[config.mk]
export PLATFORM = asap7
export DESIGN_NAME = echo_tap_mixer
export DESIGN_NICKNAME = d
export VERILOG_FILES = /design/src/rtl/echo_tap_mixer.sv
export SDC_FILE = /design/constraint.sdc
export NUM_CORES = 1
export LEC_CHECK = 0
export BUFFER_PORTS_ARGS = -buffer_cell BUFx2_ASAP7_75t_R
export CAP_MARGIN = 20
export CORE_MARGIN = 1
export CORE_UTILIZATION = 60
export CORNER = BC
export CTS_BUF_LIST = BUFx4_ASAP7_75t_R BUFx8_ASAP7_75t_R
export CTS_CLUSTER_DIAMETER = 15
export DETAILED_ROUTE_END_ITERATION = 16
export PLACE_DENSITY = 0.84
export SLEW_MARGIN = 20
export SYNTH_ARGS = -nofsm -noshare
export SYNTH_HDL_FRONTEND = slang
export SYNTH_SLANG_ARGS = --single-unit
[constraint.sdc]
# times in ps, capacitances in fF
create_clock -name clk -period 630 [get_ports clk]
set_clock_uncertainty 20 [all_clocks]
set_input_delay 63 -clock clk [delete_from_list [all_inputs] [get_ports clk]]
set_output_delay 63 -clock clk [all_outputs]
set_load 2 [all_outputs]
[src/rtl/echo_tap_mixer.sv]
// rtl/echo_tap_mixer.sv - tap select, ramped wet gain and dry/wet mix with declicked tap switching
// Define ECHO_MIX_SAT_EN for a saturating output with sat_flag; by default the sum wraps.
module echo_tap_mixer #(
    parameter int DW       = 8,
    parameter int GAIN_W   = 4,
    parameter int RAMP_DIV = 16
) (
    input  logic              clk,
    input  logic              rst,
    input  logic              in_valid,
    input  logic [DW-1:0]     dry_in,
    input  logic [DW-1:0]     tap0,
    input  logic [DW-1:0]     tap1,
    input  logic [DW-1:0]     tap2,
    input  logic [DW-1:0]     tap3,
    input  logic [1:0]        tap_sel,
    input  logic [GAIN_W-1:0] gain_tgt,
    output logic              out_valid,
    output logic [DW-1:0]     out_data,
    output logic              busy,
    output logic              sat_flag
);

    typedef enum logic [1:0] {IDLE, FADE_OUT, SWITCH, FADE_IN} state_t;

    localparam int CW = (RAMP_DIV > 1) ? $clog2(RAMP_DIV) : 1;
    localparam int PW = DW + GAIN_W + 1;

    state_t            state, state_nxt;
    logic [CW-1:0]     ramp_cnt;
    logic              step;
    logic [GAIN_W-1:0] cur_gain, gain_nxt, gain_toward;
    logic [1:0]        active_sel, sel_nxt;

    assign step = (ramp_cnt == CW'(RAMP_DIV - 1));
    assign busy = (state != IDLE);

    // One-LSB move toward the live target, only on a ramp step.
    always_comb begin
        gain_toward = cur_gain;
        if (step && (cur_gain < gain_tgt))
            gain_toward = cur_gain + 1'b1;
        else if (step && (cur_gain > gain_tgt))
            gain_toward = cur_gain - 1'b1;
    end

    always_comb begin
        state_nxt = state;
        gain_nxt  = cur_gain;
        sel_nxt   = active_sel;
        case (state)
            IDLE: begin
                gain_nxt = gain_toward;
                if (tap_sel != active_sel)
                    state_nxt = FADE_OUT;
            end
            FADE_OUT: begin
                if (cur_gain == '0)
                    state_nxt = SWITCH;
                else if (step)
                    gain_nxt = cur_gain - 1'b1;
            end
            SWITCH: begin
                sel_nxt   = tap_sel;
                state_nxt = FADE_IN;
            end
            default: begin
                gain_nxt = gain_toward;
                if (gain_toward == gain_tgt)
                    state_nxt = IDLE;
            end
        endcase
    end

    always_ff @(posedge clk) begin
        if (rst) begin
            state      <= IDLE;
            cur_gain   <= '0;
            active_sel <= '0;
            ramp_cnt   <= '0;
        end else begin
            state      <= state_nxt;
            cur_gain   <= gain_nxt;
            active_sel <= sel_nxt;
            if ((state_nxt != state) || step)
                ramp_cnt <= '0;
            else
                ramp_cnt <= ramp_cnt + 1'b1;
        end
    end

    // Stage 1: capture dry and the currently active tap.
    logic                 s1_valid;
    logic signed [DW-1:0] s1_dry, s1_tap;
    logic [DW-1:0]        tap_mux;

    always_comb begin
        case (active_sel)
            2'd0:    tap_mux = tap0;
            2'd1:    tap_mux = tap1;
            2'd2:    tap_mux = tap2;
            default: tap_mux = tap3;
        endcase
    end

    always_ff @(posedge clk) begin
        if (rst)
            s1_valid <= 1'b0;
        else
            s1_valid <= in_valid;
    end

    always_ff @(posedge clk) begin
        if (in_valid) begin
            s1_dry <= dry_in;
            s1_tap <= tap_mux;
        end
    end

    // Stage 2: scale, shift back to sample range, mix.
    logic signed [PW-1:0] tap_ext, gain_ext, prod, wet, sum_full;
    logic [DW-1:0]        mixed;
    logic                 clip;

    assign tap_ext  = PW'(s1_tap);
    assign gain_ext = PW'({1'b0, cur_gain});
    assign prod     = tap_ext * gain_ext;
    assign wet      = prod >>> GAIN_W;
    assign sum_full = PW'(s1_dry) + wet;

`ifdef ECHO_MIX_SAT_EN
    localparam logic signed [PW-1:0] SUM_MAX = PW'((1 << (DW - 1)) - 1);
    localparam logic signed [PW-1:0] SUM_MIN = -SUM_MAX - 1;

    always_comb begin
        mixed = sum_full[DW-1:0];
        clip  = 1'b0;
        if (sum_full > SUM_MAX) begin
            mixed = SUM_MAX[DW-1:0];
            clip  = 1'b1;
        end else if (sum_full < SUM_MIN) begin
            mixed = SUM_MIN[DW-1:0];
            clip  = 1'b1;
        end
    end
`else
    logic unused_sum_hi;
    assign mixed         = sum_full[DW-1:0];
    assign clip          = 1'b0;
    assign unused_sum_hi = ^sum_full[PW-1:DW];
`endif

    always_ff @(posedge clk) begin
        if (rst) begin
            out_valid <= 1'b0;
            out_data  <= '0;
            sat_flag  <= 1'b0;
        end else begin
            out_valid <= s1_valid;
            sat_flag  <= s1_valid & clip;
            if (s1_valid)
                out_data <= mixed;
        end
    end

endmodule

[asap7_excerpts/config.mk]
# Some lines of asap7/config.mk
# A value set with ?= is a default, which the design's own settings replace.
export DONT_USE_CELLS          = *x1p*_ASAP7* *xp*_ASAP7*
export DONT_USE_CELLS          += SDF* ICG*
export MIN_ROUTING_LAYER       ?= M2
export MIN_CLK_ROUTING_LAYER   ?= M4
export MAX_ROUTING_LAYER       ?= M7
[asap7_excerpts/tech.lef]
# Some lines of asap7/lef/asap7_tech_1x_201209.lef
LAYER M2
  TYPE ROUTING ;
  DIRECTION HORIZONTAL ;
  WIDTH 0.018 ;
  PITCH 0.045 0.036 ;
END M2
LAYER M3
  TYPE ROUTING ;
  DIRECTION VERTICAL ;
  PITCH 0.036 ;
  WIDTH 0.018 ;
END M3
LAYER M4
  TYPE ROUTING ;
  DIRECTION HORIZONTAL ;
  PITCH 0.048 ;
  WIDTH 0.024 ;
END M4
LAYER M5
  TYPE ROUTING ;
  DIRECTION VERTICAL ;
  PITCH 0.048 ;
  WIDTH 0.024 ;
END M5
LAYER M6
  TYPE ROUTING ;
  DIRECTION HORIZONTAL ;
  PITCH 0.064 ;
  WIDTH 0.032 ;
END M6
LAYER M7
  TYPE ROUTING ;
  DIRECTION VERTICAL ;
  PITCH 0.064 ;
  WIDTH 0.032 ;
  TYPE ROUTING ;
  DIRECTION VERTICAL ;
END M7
# Some lines of asap7/lef/asap7sc7p5t_28_R_1x_220121a.lef
SITE asap7sc7p5t
  CLASS CORE ;
  SIZE 0.054 BY 0.270 ;
END asap7sc7p5t
[asap7_excerpts/setRC.tcl]
# Some lines of asap7/setRC.tcl
# kohm/um and fF/um, for estimates until the routed wires are extracted.
set_layer_rc -layer M2 -resistance 4.62311E-02 -capacitance 1.84542E-01
set_layer_rc -layer M3 -resistance 3.63251E-02 -capacitance 1.53955E-01
set_layer_rc -layer M4 -resistance 2.03083E-02 -capacitance 1.89434E-01
set_layer_rc -layer M5 -resistance 1.93005E-02 -capacitance 1.71593E-01
set_layer_rc -layer M6 -resistance 1.18619E-02 -capacitance 1.76146E-01
set_layer_rc -layer M7 -resistance 1.25311E-02 -capacitance 1.47030E-01
set_wire_rc -signal -resistance 3.23151E-02 -capacitance 1.73323E-01
set_wire_rc -clock -resistance 5.13971E-02 -capacitance 1.44549E-01
[asap7_excerpts/cells.lib]
/* Parts of the Liberty data used for synthesis and timing (excerpt, values as in the source).
   Cells: for some kinds of gate, the type with the most total area after synthesis (run 1). It also
   covers part of the worst setup path after synthesis (run 1). Some of that path's arcs have their
   delay table, in full. Of an arc's conditions, only those that set its delay on the path are kept.
   The other tables are samples, cut to their first index points. Units and nominal conditions, the
   same in each file, are given once. Other cells, attributes and tables are omitted. */
/* asap7/lib/NLDM/asap7sc7p5t_AO_RVT_FF_nldm_211120.lib.gz */
library (asap7sc7p5t_AO_RVT_FF_nldm_211120) {
  delay_model : table_lookup;
  capacitive_load_unit (1,ff);
  leakage_power_unit : "1pW";
  time_unit : "1ps";
  voltage_unit : "1V";
  nom_temperature : 0;
  nom_voltage : 0.77;
  operating_conditions (PVT_0P77V_0C) {
    process : 1;
    temperature : 0;
    voltage : 0.77;
  }
  cell (AO21x1_ASAP7_75t_R) {
    area : 0.08748;
    leakage_power () {
      value : 82.0151;
    }
    pin (Y) {
      direction : output;
      function : "(A1 * A2) + (B)";
    }
    pin (A1) {
      direction : input;
      capacitance : 0.620008;
      rise_capacitance : 0.620008;
      fall_capacitance : 0.611597;
    }
    pin (A2) {
      direction : input;
      capacitance : 0.634173;
      rise_capacitance : 0.634173;
      fall_capacitance : 0.634001;
    }
    pin (B) {
      direction : input;
      capacitance : 0.634463;
      rise_capacitance : 0.626818;
      fall_capacitance : 0.634463;
    }
  }
}
/* asap7/lib/NLDM/asap7sc7p5t_OA_RVT_FF_nldm_211120.lib.gz */
library (asap7sc7p5t_OA_RVT_FF_nldm_211120) {
  lu_table_template (delay_template_7x7_x1) {
    variable_1 : input_net_transition;
    variable_2 : total_output_net_capacitance;
  }
  cell (OA21x2_ASAP7_75t_R) {
    area : 0.10206;
    pin (Y) {
      direction : output;
      function : "(A1 * B) + (A2 * B)";
      timing () {
        related_pin : "A2";
        timing_sense : positive_unate;
        timing_type : combinational;
        cell_rise (delay_template_7x7_x1) {
          index_1 ("5, 10, 20, 40, 80, 160, 320");
          index_2 ("1.44, 2.88, 5.76, 11.52, 23.04, 46.08, 92.16");
          values ( \
            "15.2143, 17.7537, 22.1247, 30.0631, 45.4002, 75.8248, 136.576", \
            "16.5926, 19.1316, 23.4977, 31.4478, 46.7988, 77.2226, 137.975", \
            "19.3188, 21.8512, 26.2193, 34.1652, 49.5141, 79.9477, 140.704", \
            "23.0486, 25.6471, 30.0836, 38.1596, 53.4996, 83.9296, 144.691", \
            "27.9889, 30.6304, 35.08, 43.1209, 58.5988, 89.0958, 149.844", \
            "34.1235, 36.9987, 41.5767, 49.6588, 64.9275, 95.4723, 156.282", \
            "41.4966, 44.7201, 49.645, 57.9895, 73.3779, 103.632, 164.604" \
          );
        }
      }
    }
    pin (A1) {
      direction : input;
      capacitance : 0.618357;
      rise_capacitance : 0.61012;
      fall_capacitance : 0.618357;
    }
    pin (A2) {
      direction : input;
      capacitance : 0.64849;
      rise_capacitance : 0.64849;
      fall_capacitance : 0.648421;
    }
    pin (B) {
      direction : input;
      capacitance : 0.636321;
      rise_capacitance : 0.636321;
      fall_capacitance : 0.629252;
    }
  }
}
/* asap7/lib/NLDM/asap7sc7p5t_SIMPLE_RVT_FF_nldm_211120.lib.gz */
library (asap7sc7p5t_SIMPLE_RVT_FF_nldm_250407) {
  lu_table_template (delay_template_7x7) {
    variable_1 : input_net_transition;
    variable_2 : total_output_net_capacitance;
  }
  cell (AND5x2_ASAP7_75t_R) {
    area : 0.2916;
    pin (Y) {
      direction : output;
      function : "(A * B * C * D * E)";
      timing () {
        related_pin : "E";
        timing_sense : positive_unate;
        timing_type : combinational;
        cell_rise (delay_template_7x7) {
          index_1 ("5, 10, 20, 40, 80, 160, 320");
          index_2 ("5.76, 11.52, 23.04, 46.08, 92.16, 184.32, 368.64");
          values ( \
            "35.9003, 44.987, 61.1572, 91.8857, 152.695, 274.155, 516.956", \
            "36.7176, 45.8078, 61.9676, 92.703, 153.517, 274.996, 517.848", \
            "37.9501, 47.04, 63.2101, 93.9456, 154.758, 276.242, 519.095", \
            "39.7124, 48.8193, 65.0136, 95.7728, 156.586, 278.061, 520.869", \
            "41.7991, 51.0256, 67.3478, 98.1788, 159.009, 280.44, 523.337", \
            "43.8943, 53.3024, 69.7457, 100.691, 161.687, 283.104, 525.983", \
            "44.7968, 54.7121, 71.6465, 102.9, 163.937, 285.655, 528.368" \
          );
        }
      }
    }
    pin (A) {
      direction : input;
      capacitance : 1.08663;
      rise_capacitance : 1.08328;
      fall_capacitance : 1.08663;
    }
    pin (B) {
      direction : input;
      capacitance : 1.0386;
      rise_capacitance : 1.0386;
      fall_capacitance : 1.00759;
    }
    pin (C) {
      direction : input;
      capacitance : 1.07039;
      rise_capacitance : 1.07039;
      fall_capacitance : 1.03911;
    }
    pin (D) {
      direction : input;
      capacitance : 1.03709;
      rise_capacitance : 1.03709;
      fall_capacitance : 1.00225;
    }
    pin (E) {
      direction : input;
      capacitance : 1.02537;
      rise_capacitance : 1.02537;
      fall_capacitance : 0.990492;
    }
  }
  cell (FAx1_ASAP7_75t_R) {
    area : 0.20412;
    pin (CON) {
      direction : output;
      function : "(!A * !B) + (!A * !CI) + (!B * !CI)";
      timing () {
        related_pin : "B";
        timing_sense : negative_unate;
        timing_type : combinational;
        when : "(A * !CI)";
        cell_fall (delay_template_7x7) {
          index_1 ("5, 10, 20, 40, 80, 160, 320");
          index_2 ("0.72, 1.44, 2.88, 5.76, 11.52, 23.04, 46.08");
          values ( \
            "12.1861, 15.2073, 21.0889, 32.6636, 55.6638, 101.554, 193.231", \
            "13.5649, 16.6264, 22.5406, 34.1489, 57.1813, 103.072, 194.743", \
            "16.4631, 19.5495, 25.5166, 37.1757, 60.2426, 106.16, 197.9", \
            "20.6092, 24.6017, 31.4497, 43.2832, 66.3856, 112.353, 204.113", \
            "25.8589, 31.0732, 40.0173, 54.7213, 78.7286, 124.796, 216.546", \
            "32.4544, 39.1303, 50.9079, 70.1177, 100.903, 149.663, 241.499", \
            "40.5591, 49.2932, 64.423, 89.4642, 129.897, 192.978, 291.575" \
          );
        }
      }
    }
    pin (SN) {
      direction : output;
      function : "(A * B * !CI) + (A * !B * CI) + (!A * B * CI) + (!A * !B * !CI)";
    }
    pin (A) {
      direction : input;
      capacitance : 2.04328;
      rise_capacitance : 2.04328;
      fall_capacitance : 2.0414;
    }
    pin (B) {
      direction : input;
      capacitance : 2.24198;
      rise_capacitance : 2.23871;
      fall_capacitance : 2.24198;
    }
    pin (CI) {
      direction : input;
      capacitance : 1.65129;
      rise_capacitance : 1.64904;
      fall_capacitance : 1.65129;
    }
  }
  cell (NOR2x1_ASAP7_75t_R) {
    area : 0.08748;
    cell_leakage_power : 45.8729;
    leakage_power () {
      value : 45.8729;
    }
    pin (Y) {
      direction : output;
      function : "(!A * !B)";
    }
    pin (A) {
      direction : input;
      capacitance : 1.08944;
      rise_capacitance : 1.05275;
      fall_capacitance : 1.08944;
    }
    pin (B) {
      direction : input;
      capacitance : 1.10419;
      rise_capacitance : 1.10419;
      fall_capacitance : 1.10223;
    }
  }
  cell (XNOR2x2_ASAP7_75t_R) {
    area : 0.16038;
    cell_leakage_power : 154.365;
    leakage_power () {
      value : 154.365;
    }
    pin (Y) {
      direction : output;
      function : "(A * B) + (!A * !B)";
    }
    pin (A) {
      direction : input;
      capacitance : 1.08224;
      rise_capacitance : 1.07583;
      fall_capacitance : 1.08224;
    }
    pin (B) {
      direction : input;
      capacitance : 1.01434;
      rise_capacitance : 1.01434;
      fall_capacitance : 0.918217;
    }
  }
}
/* asap7/lib/NLDM/asap7sc7p5t_SEQ_RVT_FF_nldm_220123.lib */
library (asap7sc7p5t_SEQ_RVT_FF_nldm_220123) {
  power_lut_template (passive_power_template_7x1) {
    variable_1 : input_transition_time;
  }
  cell (DFFHQNx1_ASAP7_75t_R) {
    area : 0.2916;
    leakage_power () {
      value : 150.698;
    }
    pin (QN) {
      direction : output;
      function : "IQN";
    }
    pin (CLK) {
      direction : input;
      capacitance : 0.52201;
      rise_capacitance : 0.517449;
      fall_capacitance : 0.52201;
      internal_power () {
        when : "(!D * !QN)";
        fall_power (passive_power_template_7x1) {
          index_1 ("5, 10");
          values ( \
            "0.729938, 0.724046" \
          );
        }
      }
    }
    pin (D) {
      direction : input;
      capacitance : 0.62135;
      rise_capacitance : 0.62135;
      fall_capacitance : 0.619256;
    }
    ff (IQN,IQNN) {
      clocked_on : "CLK";
      next_state : "!D";
    }
  }
}
== Cells and area after synthesis (run 1), for the excerpt's cell types ==
{| class="wikitable"
|+ Instances and area
! cell !! number !! area (µm²)
|-
| DFFHQNx1 || 38 || 11.081
|-
| XNOR2x2 || 29 || 4.651
|-
| NOR2x1 || 52 || 4.549
|-
| AO21x1 || 38 || 3.324
|-
| FAx1 || 15 || 3.062
|-
| OA21x2 || 14 || 1.429
|-
| AND5x2 || 2 || 0.583
|-
| other types (41) || 246 || 24.422
|-
| total || 434 || 53.100
|}

== Worst setup path after synthesis (run 1), arc by arc ==
OpenSTA, ideal clock, no wires.

* Path kind: flip-flop to flip-flop
* Launch clock arrival: 0.0 ps

{| class="wikitable"
|+ Arcs
! cell !! arc !! edges !! input transition (ps) !! fanout !! load (fF) !! arc delay (ps)
|-
| DFFHQNx1 || CLK -> QN || rise -> fall || 0.0 || 2 || 3.55 || 42.1
|-
| BUFx6f || A -> Y || fall -> fall || 27.9 || 10 || 7.92 || 20.9
|-
| BUFx2 || A -> Y || fall -> fall || 10.8 || 10 || 6.31 || 21.9
|-
| NOR2x1 || B -> Y || fall -> rise || 18.6 || 3 || 1.97 || 13.2
|-
| NAND2x1 || B -> Y || rise -> fall || 17.5 || 2 || 1.03 || 8.2
|-
| AO32x1 || A3 -> Y || fall -> fall || 10.4 || 1 || 1.08 || 24.3
|-
| XOR2x2 || B -> Y || fall -> rise || 10.4 || 1 || 2.24 || 27.0
|-
| FAx1 || B -> CON || rise -> fall || 11.4 || 2 || 1.76 || 18.3
|-
| FAx1 || CON -> SN || fall -> rise || 27.5 || 1 || 0.68 || 14.1
|-
| INVx1 || A -> Y || rise -> fall || 25.0 || 1 || 2.24 || 13.4
|-
| FAx1 || B -> CON || fall -> rise || 16.6 || 2 || 1.92 || 24.7
|-
| INVx1 || A -> Y || rise -> fall || 37.8 || 1 || 1.65 || 13.5
|-
| FAx1 || CI -> SN || fall -> rise || 16.6 || 1 || 2.24 || 47.2
|-
| FAx1 || B -> CON || rise -> fall || 50.9 || 1 || 0.68 || 21.8
|-
| INVx1 || A -> Y || fall -> rise || 26.3 || 1 || 1.65 || 13.5
|-
| FAx1 || CI -> CON || rise -> fall || 16.5 || 2 || 2.90 || 23.5
|-
| MAJx2 || B -> Y || fall -> fall || 38.0 || 1 || 1.22 || 29.3
|-
| OAI21x1 || A1 -> Y || fall -> rise || 8.7 || 2 || 2.09 || 12.3
|-
| MAJx2 || C -> Y || rise -> rise || 19.0 || 1 || 1.03 || 19.2
|-
| AND5x2 || E -> Y || rise -> rise || 8.4 || 2 || 2.00 || 30.5
|-
| OA21x2 || A2 -> Y || rise -> rise || 13.8 || 1 || 1.16 || 17.1
|-
| OA31x2 || A3 -> Y || rise -> rise || 8.0 || 1 || 0.62 || 17.6
|}

* Arrival: 473.7 ps
* Required time: 594.8 ps
* Path slack: 121.1 ps

==> metrics.txt, run 1 <==
status finished, final reports clean; Synth Net Count 498; Flop pwr share about a quarter; Primary FF master, synth DFFHQNx1; crit-path leading delay family adder cells; PortBufs 58; Root Buffer BUFx4; Switch Pwr 0.286 mW; total die area 130 sq um; Tmin final 533 ps; most frequent CP cell FAx1; slowest stage cell, crit path DFFHQNx1; Critical Path Fanout Max 20; hold_buf cts 0; GRT overflow 0; vias per std cell around 7; Final Max Slew Viols 0; Sink Count 38; Core Region approximately 86 sq um; Adder-Cell Fraction of Synth Area 8.73%; Max stage delay on crit path 87 ps; Row Count 34; Die Span Y ~11 microns; Clock H-tree levels 2; count of final hold-check violations 0; postcts setup bufs 0; utilization after layout 67.5%; Slew HR 62.8%; Global Route Usage Sum 8.44%; CTS Buffer Depth 2; CP cell instances NOR2x1 > NAND2x1 > AO32x1 > XOR2x2 > FAx1 > INVx1 > FAx1 > INVx1 > FAx1 > FAx1 > INVx1 > FAx1 > MAJx2 > OAI21x1 > MAJx2 > AND5x2 > OA21x2 > OA31x2; synth warn 1; area growth from synthesis to layout 9.01%; period utilization 84.6%; compound-gate portion of the synthesized area 21.7%; Crit Path Category flip-flop to flip-flop; Clk network pwr share approximately a tenth; sw frac 42.2%; # setup viols final 0; cts repair resizes 0; Worst Hold Class input pin to flip-flop; pre-CTS setup slack 94.5 ps; M4 WL post-DR 85 microns; DR DRC count 0; Simple-Gate Fraction of Synth Area 28.0%; Clock Pin Slew Worst Setup and Hold Paths 19 ps; design area a little under 60 sq um; filler cell count 457; Top Ports 60; most common cell after layout, fill and taps aside BUFx2; share of cells above drive strength 1 45.0%; syn avg cell area 0.122 sq um; Cell Int Power ~0.39 mW; wire length per cell 1.64 microns; Syn Inst Count 434; M3 WL post-DR 433 microns; die span in x 11.4 microns; post-synthesis sequential area ratio approximately a fifth; largest net degree at the start of global routing 34; initial DRC count 79; Placer Congestion 0.538; Yosys cell types 48; setup tns final 0 ps; XOR/XNOR Fraction of Synth Area 12.4%; Ant. Diodes 0; first-pass GRT wire length 1530 microns; worst endpoint required time between 600 and 700 ps; CTS tree done; Detailed Route WL 885 microns; Pre-antenna DRT Iters 4; fmax between 1500 and 2000 MHz; worst hold slack 10.2 ps; PD cells 11700 nW/um^2; CP Capture Type flip-flop; Initial Util 61.9%; leakage 38.3 nW; remaining antenna violation count 0; Peak VDD IR 2.58 mV; later-pin clock latency in the skew report 43 ps; worst setup margin roughly 97 ps; WP buf/inv 3; Layout Nets roughly 540; Yosys reg bits 38; most frequent cells in the layout BUFx2 (58), NOR2x1 (52), INVx1 (41), AO21x1 (38), DFFHQNx1 (38); critical path data arrival time 549 ps; max cap viols 0; placed cell areas 57.0 sq um; post-synthesis async set-or-reset flop share 0%; Startpoint Class flip-flop; measured slew at the worst slew-check pin 119 ps; vias in the first global route 3610; WL M2 341 microns; combinational share of power between 60% and 70%; largest family of logic cells by synthesized area simple AND/OR/NAND/NOR gates; RSZ-0062 raised after global routing no; DP HPWL 707 microns; cell area after synthesis around 53 sq um; CTS Buf Count 5; via count 3757
-- metal layers --
metal | part of all wire, % | global-route usage (%)
M2 | 39 | 18.9
M3 | 49 | 16.9
M4 | 9.6 | 2.92
M5 | 2.7 | 2.36
M6 | 0 | 0
M7 | 0 | 0
-- power by group through the flow --
stage                     Combinational, mW  Clock, mW  Sequential, mW
final                                 0.434     0.0641           0.179
after detailed placement              0.433          0           0.182
after floorplan                       0.451          0           0.145
after global routing                  0.451     0.0679           0.182
after global placement                0.429          0           0.182
after CTS                             0.435     0.0649           0.179
-- path summary, 6_finish.rpt --
check / from / endpoint / slack, ps / cells past startpoint
worst min-delay path: dry_in[0] / s1_dry[0] / 10 / 2
worst max-delay path: cur_gain[3] / out_data[7] / 97 / 18
worst min register to register: out_data[6] / out_data[6] / 26 / 2
worst max register to register: cur_gain[3] / out_data[7] / 97 / 18
-- cells by family (layout without fill, tap and decap cells) --
family / Yosys count / after routing
other: 1 / 1
AND/OR/NAND/NOR: 157 / 157
buffers and inverters: 71 / 110
AO/OA/AOI/OAI: 99 / 99
XOR/XNOR: 41 / 41
adder cells (fa/ha/maj): 27 / 27
flip-flops: 38 / 38
-- per-stage QoR --
| step | power [mW] | cells |
|---|---|---|
| after floorplan | 0.597 | 434 |
| after global placement | 0.611 | 533 |
| after detailed placement | 0.615 | 533 |
| after CTS | 0.678 | 541 |
| after global routing | 0.701 | 541 |
| final | 0.677 | 541 |
-- synthesized netlist by cell type, types with 2 or more instances --
library cell | number | share of area [%]
OAI21x1 | 7 | 1.5
BUFx2 | 23 | 3.2
OR3x2 | 2 | 0.38
OA211x2 | 10 | 2.2
DFFHQNx1 | 38 | 21
INVx1 | 41 | 3.4
AOI211x1 | 5 | 1.6
NAND3x1 | 2 | 0.60
AOI21x1 | 2 | 0.44
AO32x1 | 4 | 0.88
NOR2x1 | 52 | 8.6
NOR2x2 | 2 | 0.55
OR3x1 | 14 | 2.3
AND2x2 | 27 | 4.4
AND3x1 | 12 | 2.0
OA21x2 | 14 | 2.7
OR2x2 | 14 | 2.3
AO222x2 | 8 | 2.6
OR4x1 | 4 | 0.77
NAND2x1 | 15 | 2.5
XNOR2x2 | 29 | 8.8
XOR2x2 | 11 | 3.3
AND5x2 | 2 | 1.1
OA22x2 | 2 | 0.55
MAJx2 | 12 | 3.0
OR4x2 | 4 | 0.88
AO22x1 | 2 | 0.49
BUFx6f | 5 | 1.4
FAx1 | 15 | 5.8
AO21x1 | 38 | 6.3
-- state kept, by name (all words and copies together) (netlist names) --
register,cells
ramp_cnt,4
s1_dry,8
out_valid,1
out_data,8
s1_valid,1
cur_gain,4
active_sel,2
state,2
s1_tap,8
-- cell type report --
class,instances,area (sq um),share of cell area (%)
tie,1,0.0437,0.0756
sequential,38,11.1,19.1
tap,68,1.98,3.43
inverter,42,1.85,3.20
timing repair buffer,60,4.40,7.61
clock buffer,6,0.685,1.18
clock inverter,2,0.204,0.353
multi-input combinational,324,37.6,65.0
Note: power is estimated with default switching activity, not from simulation.
==> inputs of run 2 (changes only) <==
--- a/config.mk
+++ b/config.mk
@@ -5,6 +5,7 @@
 export SDC_FILE = /design/constraint.sdc
 export NUM_CORES = 1
 export LEC_CHECK = 0
+export ABC_AREA = 1
 export BUFFER_PORTS_ARGS = -buffer_cell BUFx2_ASAP7_75t_R
 export CAP_MARGIN = 20
 export CORE_MARGIN = 1
==> constraint.sdc (replaced) <==
# times in ps, capacitances in fF
create_clock -name clk -period 495 [get_ports clk]
set_clock_uncertainty 20 [all_clocks]
set_input_delay 49.5 -clock clk [delete_from_list [all_inputs] [get_ports clk]]
set_output_delay 49.5 -clock clk [all_outputs]
set_load 2 [all_outputs]
==> run 2 against run 1 <==
Compared with the run above: maximum frequency is 13% higher; register-to-register slack worse by 73 ps; non-clock buffer count rose by 10; flip-flop and latch count unchanged; sequential share of layout area is 0.63 points lower; combinational power grew 58%; sequential power is 20% higher; critical path type unchanged; critical endpoint is now out_data[6].
==> metrics.txt, run 2 <==
status finished, final reports clean; fmax 2120 MHz; Post-Layout Cell Count 590; area growth from synthesis to layout 11.7%; count of final hold-check violations 0; Detailed Route WL 886 microns; placed insts around 570; die span in x 11.4 microns; Slew HR between 60% and 70%; cts repair resizes 0; initial DRC count 60; post-synthesis sequential area ratio 20.7%; Yosys cell types 37; largest net degree at the start of global routing 30; dominant cell type by area after synthesis DFFHQNx1; most frequent cell after synthesis NOR2x1; most frequent cells in the layout NOR2x1 (78), INVx1 (71), BUFx2 (66), AO21x1 (42), DFFHQNx1 (38); M4 WL post-DR 71 microns; critical path data arrival time 486 ps; Sink Count 38; first-pass GRT wire length 1590 microns; placed cell areas 58.5 sq um; Initial Util a little over 60%; worst endpoint required time just over 500 ps; leakage around 37 nW; Root Buffer BUFx4; period utilization 95.3%; setup tns final 0 ps; via count 3754; syn avg cell area 0.116 sq um; later-pin clock latency in the skew report approximately 42 ps; Crit Path Category flip-flop to flip-flop; Critical Path Fanout Max 7; Tmin final ~470 ps; Clock Pin Slew Worst Setup and Hold Paths 18 ps; DP HPWL between 700 and 800 microns; CTS Buf Count 5; r2r setup slk 23 ps; DR DRC count 0; RSZ-0062 raised after global routing no; M3 WL post-DR 447 microns; Yosys reg bits 38; Startpoint Class flip-flop; Pre-antenna DRT Iters 3; Ant. Diodes 0; Final Max Slew Viols 0; vias per std cell between 6 and 7; measured slew at the worst slew-check pin 105 ps; design area between 50 and 60 sq um; Largest regs out_data x8, s1_dry x8, s1_tap x8; synth warn 1; CTS tree done; remaining antenna violation count 0; top cells by area, synth DFFHQNx1 (21%), NOR2x1 (13%), XOR2x2 (8.1%), AO21x1 (6.9%), OAI21x1 (6.5%); Clock H-tree levels 2; share of cells above drive strength 1 31.0%; Worst Hold Class input pin to flip-flop; synth cell count leaders NOR2x1 (78), INVx1 (71), AO21x1 (42), DFFHQNx1 (38), OAI21x1 (30); Power, Total 0.971 mW; max cap viols 0; Top Ports 60; Syn Inst Count 462; post-synth top area share 20.7%; Row Count 34; wire length per cell between 1.5 and 2 microns; most common cell after layout, fill and taps aside NOR2x1; filler cell count 468; PortBufs just under 60; Global Route Usage Sum roughly 8.7%; Placer Congestion 0.553; worst hold slack 2.67 ps; CTS Buffer Depth 2; GRT overflow 0; # setup viols final 0; Core Region 86.3 sq um; Peak VDD IR 3.85 mV; Synth Net Count about 530; vias in the first global route just under 4000; CP Capture Type flip-flop; Primary FF master, synth DFFHQNx1; post-synthesis async set-or-reset flop share 0%; cell area after synthesis 53.6 sq um; total die area around 130 sq um; Layout Nets 585; WL M2 346 microns; Die Span Y 11.4 microns; PD cells 16200 nW/um^2
run 2: changes by cell type in the layout (fill, tap and decap cells not counted), moves of 23 or more:
cell     change
XNOR2x2     -25
AOI21x1     +23
OAI21x1     +23
INVx1       +30
NOR2x1      +26
run 2: kinds of logic after synthesis:
kind of cell    Yosys count  share of synthesized area [%]
other cells               1                         0.0817
buf+inv                  95                           9.61
compound gates          139                           28.3
simple gates            138                           24.9
xor+xnor                 33                           9.94
fa+ha+maj                18                           6.45
flops                    38                           20.7
run 2: what timing repair did:
| item | 4_1_cts | 5_1_grt |
|---|---|---|
| setup buffers | 0 | 0 |
| hold endpoints to repair | 8 | 0 |
| hold buffers | 8 | 0 |
run 2: critical path: stages (launching register included):
cell,delay (ps)
DFFHQNx1,59
NOR2x1,20
XOR2x2,29
XOR2x2,26
XOR2x2,26
AO21x1,12
AND5x1,30
FAx1,15
INVx1,14
FAx1,50
FAx1,26
INVx1,13
FAx1,33
FAx1,32
OAI21x1,18
AOI21x1,12
AO21x1,20
AOI21x1,8
run 2: metal layers:
layer | vias to the layer above | GRT usage (%) | part of all wire [%]
M1 | 1570 | - | -
M2 | 2027 | 18.2 | 39
M3 | 132 | 18.9 | 50
M4 | 25 | 2.92 | 8.0
M5 | 0 | 1.99 | 2.4
M6 | 0 | 0 | 0
M7 | - | 0 | 0
run 2: path summary, 6_finish.rpt:
| path | from | end | depth (start not counted) |
|---|---|---|---|
| worst min-delay path | tap_sel[1] | active_sel[1] | 2 |
| worst min register to register | out_data[3] | out_data[3] | 1 |
| worst max register to register | cur_gain[2] | out_data[6] | 17 |
| worst max-delay path | cur_gain[2] | out_data[6] | 17 |
run 2: area by class of cell:
cell class                      instances  area [sq um]  share of cell area [%]
Clock buffer                            5         0.510                   0.853
Sequential cell                        38          11.1                    18.5
Inverter                               77          3.53                    5.90
Timing Repair Buffer                   70          5.16                    8.63
Clock inverter                          3         0.248                   0.414
Tap cell                               68          1.98                    3.31
Multi-Input combinational cell        328          37.3                    62.3
Tie cell                                1        0.0437                  0.0731
run 2: per-stage QoR:
stage          util [%]  setup slack [ps]
2_1_floorplan         -              7.26
3_3_place_gp       67.8              25.2
3_5_place_dp       67.8              16.5
4_1_cts            69.4              20.5
5_1_grt            69.4              1.34
6_report           69.4              23.4
run 2: report_power, final:
group | internal [mW] | switching, mW
sequential | 0.163 | 0.0515
combinational | 0.319 | 0.365
clock | 0.0281 | 0.0439
total | 0.510 | 0.460
==> inputs of run 3 (changes only) <==
--- a/config.mk
+++ b/config.mk
@@ -8,6 +8,7 @@
 export ABC_AREA = 1
 export BUFFER_PORTS_ARGS = -buffer_cell BUFx2_ASAP7_75t_R
 export CAP_MARGIN = 20
+export CORE_ASPECT_RATIO = 1.25
 export CORE_MARGIN = 1
 export CORE_UTILIZATION = 60
 export CORNER = BC
==> run 3 against run 2 <==
Compared with the run above: non-clock buffer count increased by 1; largest cell class unchanged; maximum frequency up 0.45%; die area rose by 0.19%; final cell count grew 1.5%; flip-flop and latch count stayed put; highest routed layer unchanged; via count is 0.99% higher; worst hold slack gained 0.39 ps; critical path depth down 1; clock-buffer cell count rose by 2; register-to-register slack improved by 2 ps.
==> metrics.txt, run 3 (synthesis gave the netlist of run 2 again) <==
slowest stage cell, crit path DFFHQNx1; PD cells 16200 nW/um^2; area growth from synthesis to layout 12.5%; CTS Buffer Depth 2; measured slew at the worst slew-check pin 94.8 ps; via count 3791; Global Route Usage Sum ~9.2%; Die Span Y 12.6 microns; filler cell count 475; share of cells above drive strength 1 a little under a third; Row Count 38; most frequent CP cell FAx1; count of final hold-check violations 0; GRT Max-Usage Layer M3; Flop pwr share 21.3%; total die area 131 sq um; GRT overflow 0; period utilization 94.8%; wire length per cell about 1.5 microns; Initial Util 62.0%; Pre-antenna DRT Iters 3; vias per std cell 6.33; r2r setup slk 26 ps; hold path depth 2; Worst Hold Class input pin to flip-flop; CP cell instances BUFx6f > NOR2x1 > XOR2x2 > FAx1 > INVx1 > FAx1 > INVx1 > FAx1 > FAx1 > INVx1 > FAx1 > FAx1 > OAI21x1 > AOI21x1 > AO21x1 > AOI21x1; CTS Buf Count 5; postcts setup bufs 0; Critical Path Source cur_gain[2]; sw frac 46.6%; Layout Nets around 600; initial DRC count 55; setup tns final 0 ps; M3 track utilization from global routing 21.9%; Detailed Route WL roughly 920 microns; M2 Usage GRT around 16%; R2R cell count 16; DP HPWL 798 microns; PortBufs between 50 and 60; Ant. Diodes 0; Sink Count 38; CP Capture Type flip-flop; utilization after layout between 60% and 70%; fmax between 2000 and 2500 MHz; Core Region 86.4 sq um; # setup viols final 0; Hold Path End active_sel[0]; die span in x 10.5 microns; Peak VDD IR 3.40 mV; worst endpoint required time 509 ps; Startpoint Class flip-flop; M4 Use GR between 2 and 2.5%; DR DRC count 0; Placer Congestion around 0.54; Switch Pwr 0.455 mW; most common cell after layout, fill and taps aside NOR2x1; CTS tree done; Largest regs out_data x8, s1_dry x8, s1_tap x8; Clk network pwr share 7.5%; Final Max Slew Viols 0; Root Buffer BUFx4; Clock Pin Slew Worst Setup and Hold Paths 17 ps; Tmin final 469 ps; M3 WL post-DR 518 microns; most frequent cells in the layout NOR2x1 (78), INVx1 (71), BUFx2 (66), AO21x1 (42), DFFHQNx1 (38); status finished, final reports clean; WL M2 288 microns; combinational share of power 71.1%; Max stage delay on crit path 54 ps; critical path data arrival time 483 ps; largest net degree at the start of global routing 30; remaining antenna violation count 0; max cap viols 0; FF-to-FF Start cur_gain[2]; RSZ-0062 raised after global routing no; M4 WL post-DR a little over 60 microns; Slew HR 70.4%; Critical Path Fanout Max 16; worst hold path startpoint tap_sel[0]; vias in the first global route 4012; later-pin clock latency in the skew report 42 ps; leakage 36.9 nW; Clock H-tree levels 2; Crit Path Category flip-flop to flip-flop; Cell Int Power 0.521 mW; Reg-to-Reg End out_data[6]; Top Ports 60; first-pass GRT wire length 1630 microns
==> run 3: changes by cell type in the layout (fill, tap and decap cells not counted), sizes merged <==
cell / previous run / this run
INV: 80 / 78
BUF: 75 / 78
==> run 3: repair_timing <==
action | in CTS | in global routing
hold buffers | 8 | 0
gates resized for setup | 0 | 0
hold endpoints to repair | 8 | 0
==> run 3: per-stage QoR <==
stage / setup WS (ps) / power (mW) / cells / area, sq um / hold slack [ps]
after floorplan: 7.26 / 0.854 / 462 / 53.6 / 14.5
after global placement: 29.6 / 0.898 / 583 / 58.9 / 15.3
after detailed placement: 20.7 / 0.907 / 583 / 58.9 / 15.5
after CTS: 25.1 / 0.981 / 599 / 60.2 / 2.54
after global routing: 2.86 / 1.02 / 599 / 60.2 / 1.46
final: 25.5 / 0.977 / 599 / 60.2 / 3.06
==> run 3: area by class of cell <==
cell class,count,area (sq um),area share (%)
well taps,76,2.22,3.68
repair buffers,71,5.31,8.81
flip-flops and latches,38,11.1,18.4
multi-input cells,328,37.3,61.9
tie cells,1,0.0437,0.0726
clock inverters,1,0.0729,0.121
inverters,77,3.53,5.86
clock buffers,7,0.714,1.19
==> run 3: worst max-delay path: cells and delay by family, from the launching register on <==
kind | cells | cell delay [ps]
fa+ha+maj | 6 | 210
buf+inv | 4 | 73
compound gates | 4 | 57
flops | 1 | 54
xor+xnor | 1 | 30
simple gates | 1 | 15
==> run 3: worst max path at each step <==
| stage | end | slack (ps) | depth (start not counted) |
|---|---|---|---|
| after CTS | out_data[6] | 25 | 16 |
| after global routing | out_data[7] | 3 | 18 |
| final | out_data[6] | 26 | 16 |
| after detailed placement | out_data[7] | 21 | 19 |
| after global placement | out_data[7] | 30 | 19 |
| after floorplan | out_data[7] | 7 | 22 |
==> run 3: power by group through the flow <==
stage	Sequential, mW	Combinational, mW	Clock (mW)
finish	0.208	0.695	0.0737
floorplan	0.192	0.662	0
global placement	0.212	0.686	0
detailed placement	0.213	0.694	0
CTS	0.209	0.697	0.0750
global route	0.211	0.728	0.0780
==> run 3: metal layers <==
metal,vias to the layer above,share of wire (%)
M2,1995,31
M1,1574,-
M6,0,0
M7,-,0
M3,157,56
M5,0,6.0
M4,65,6.6
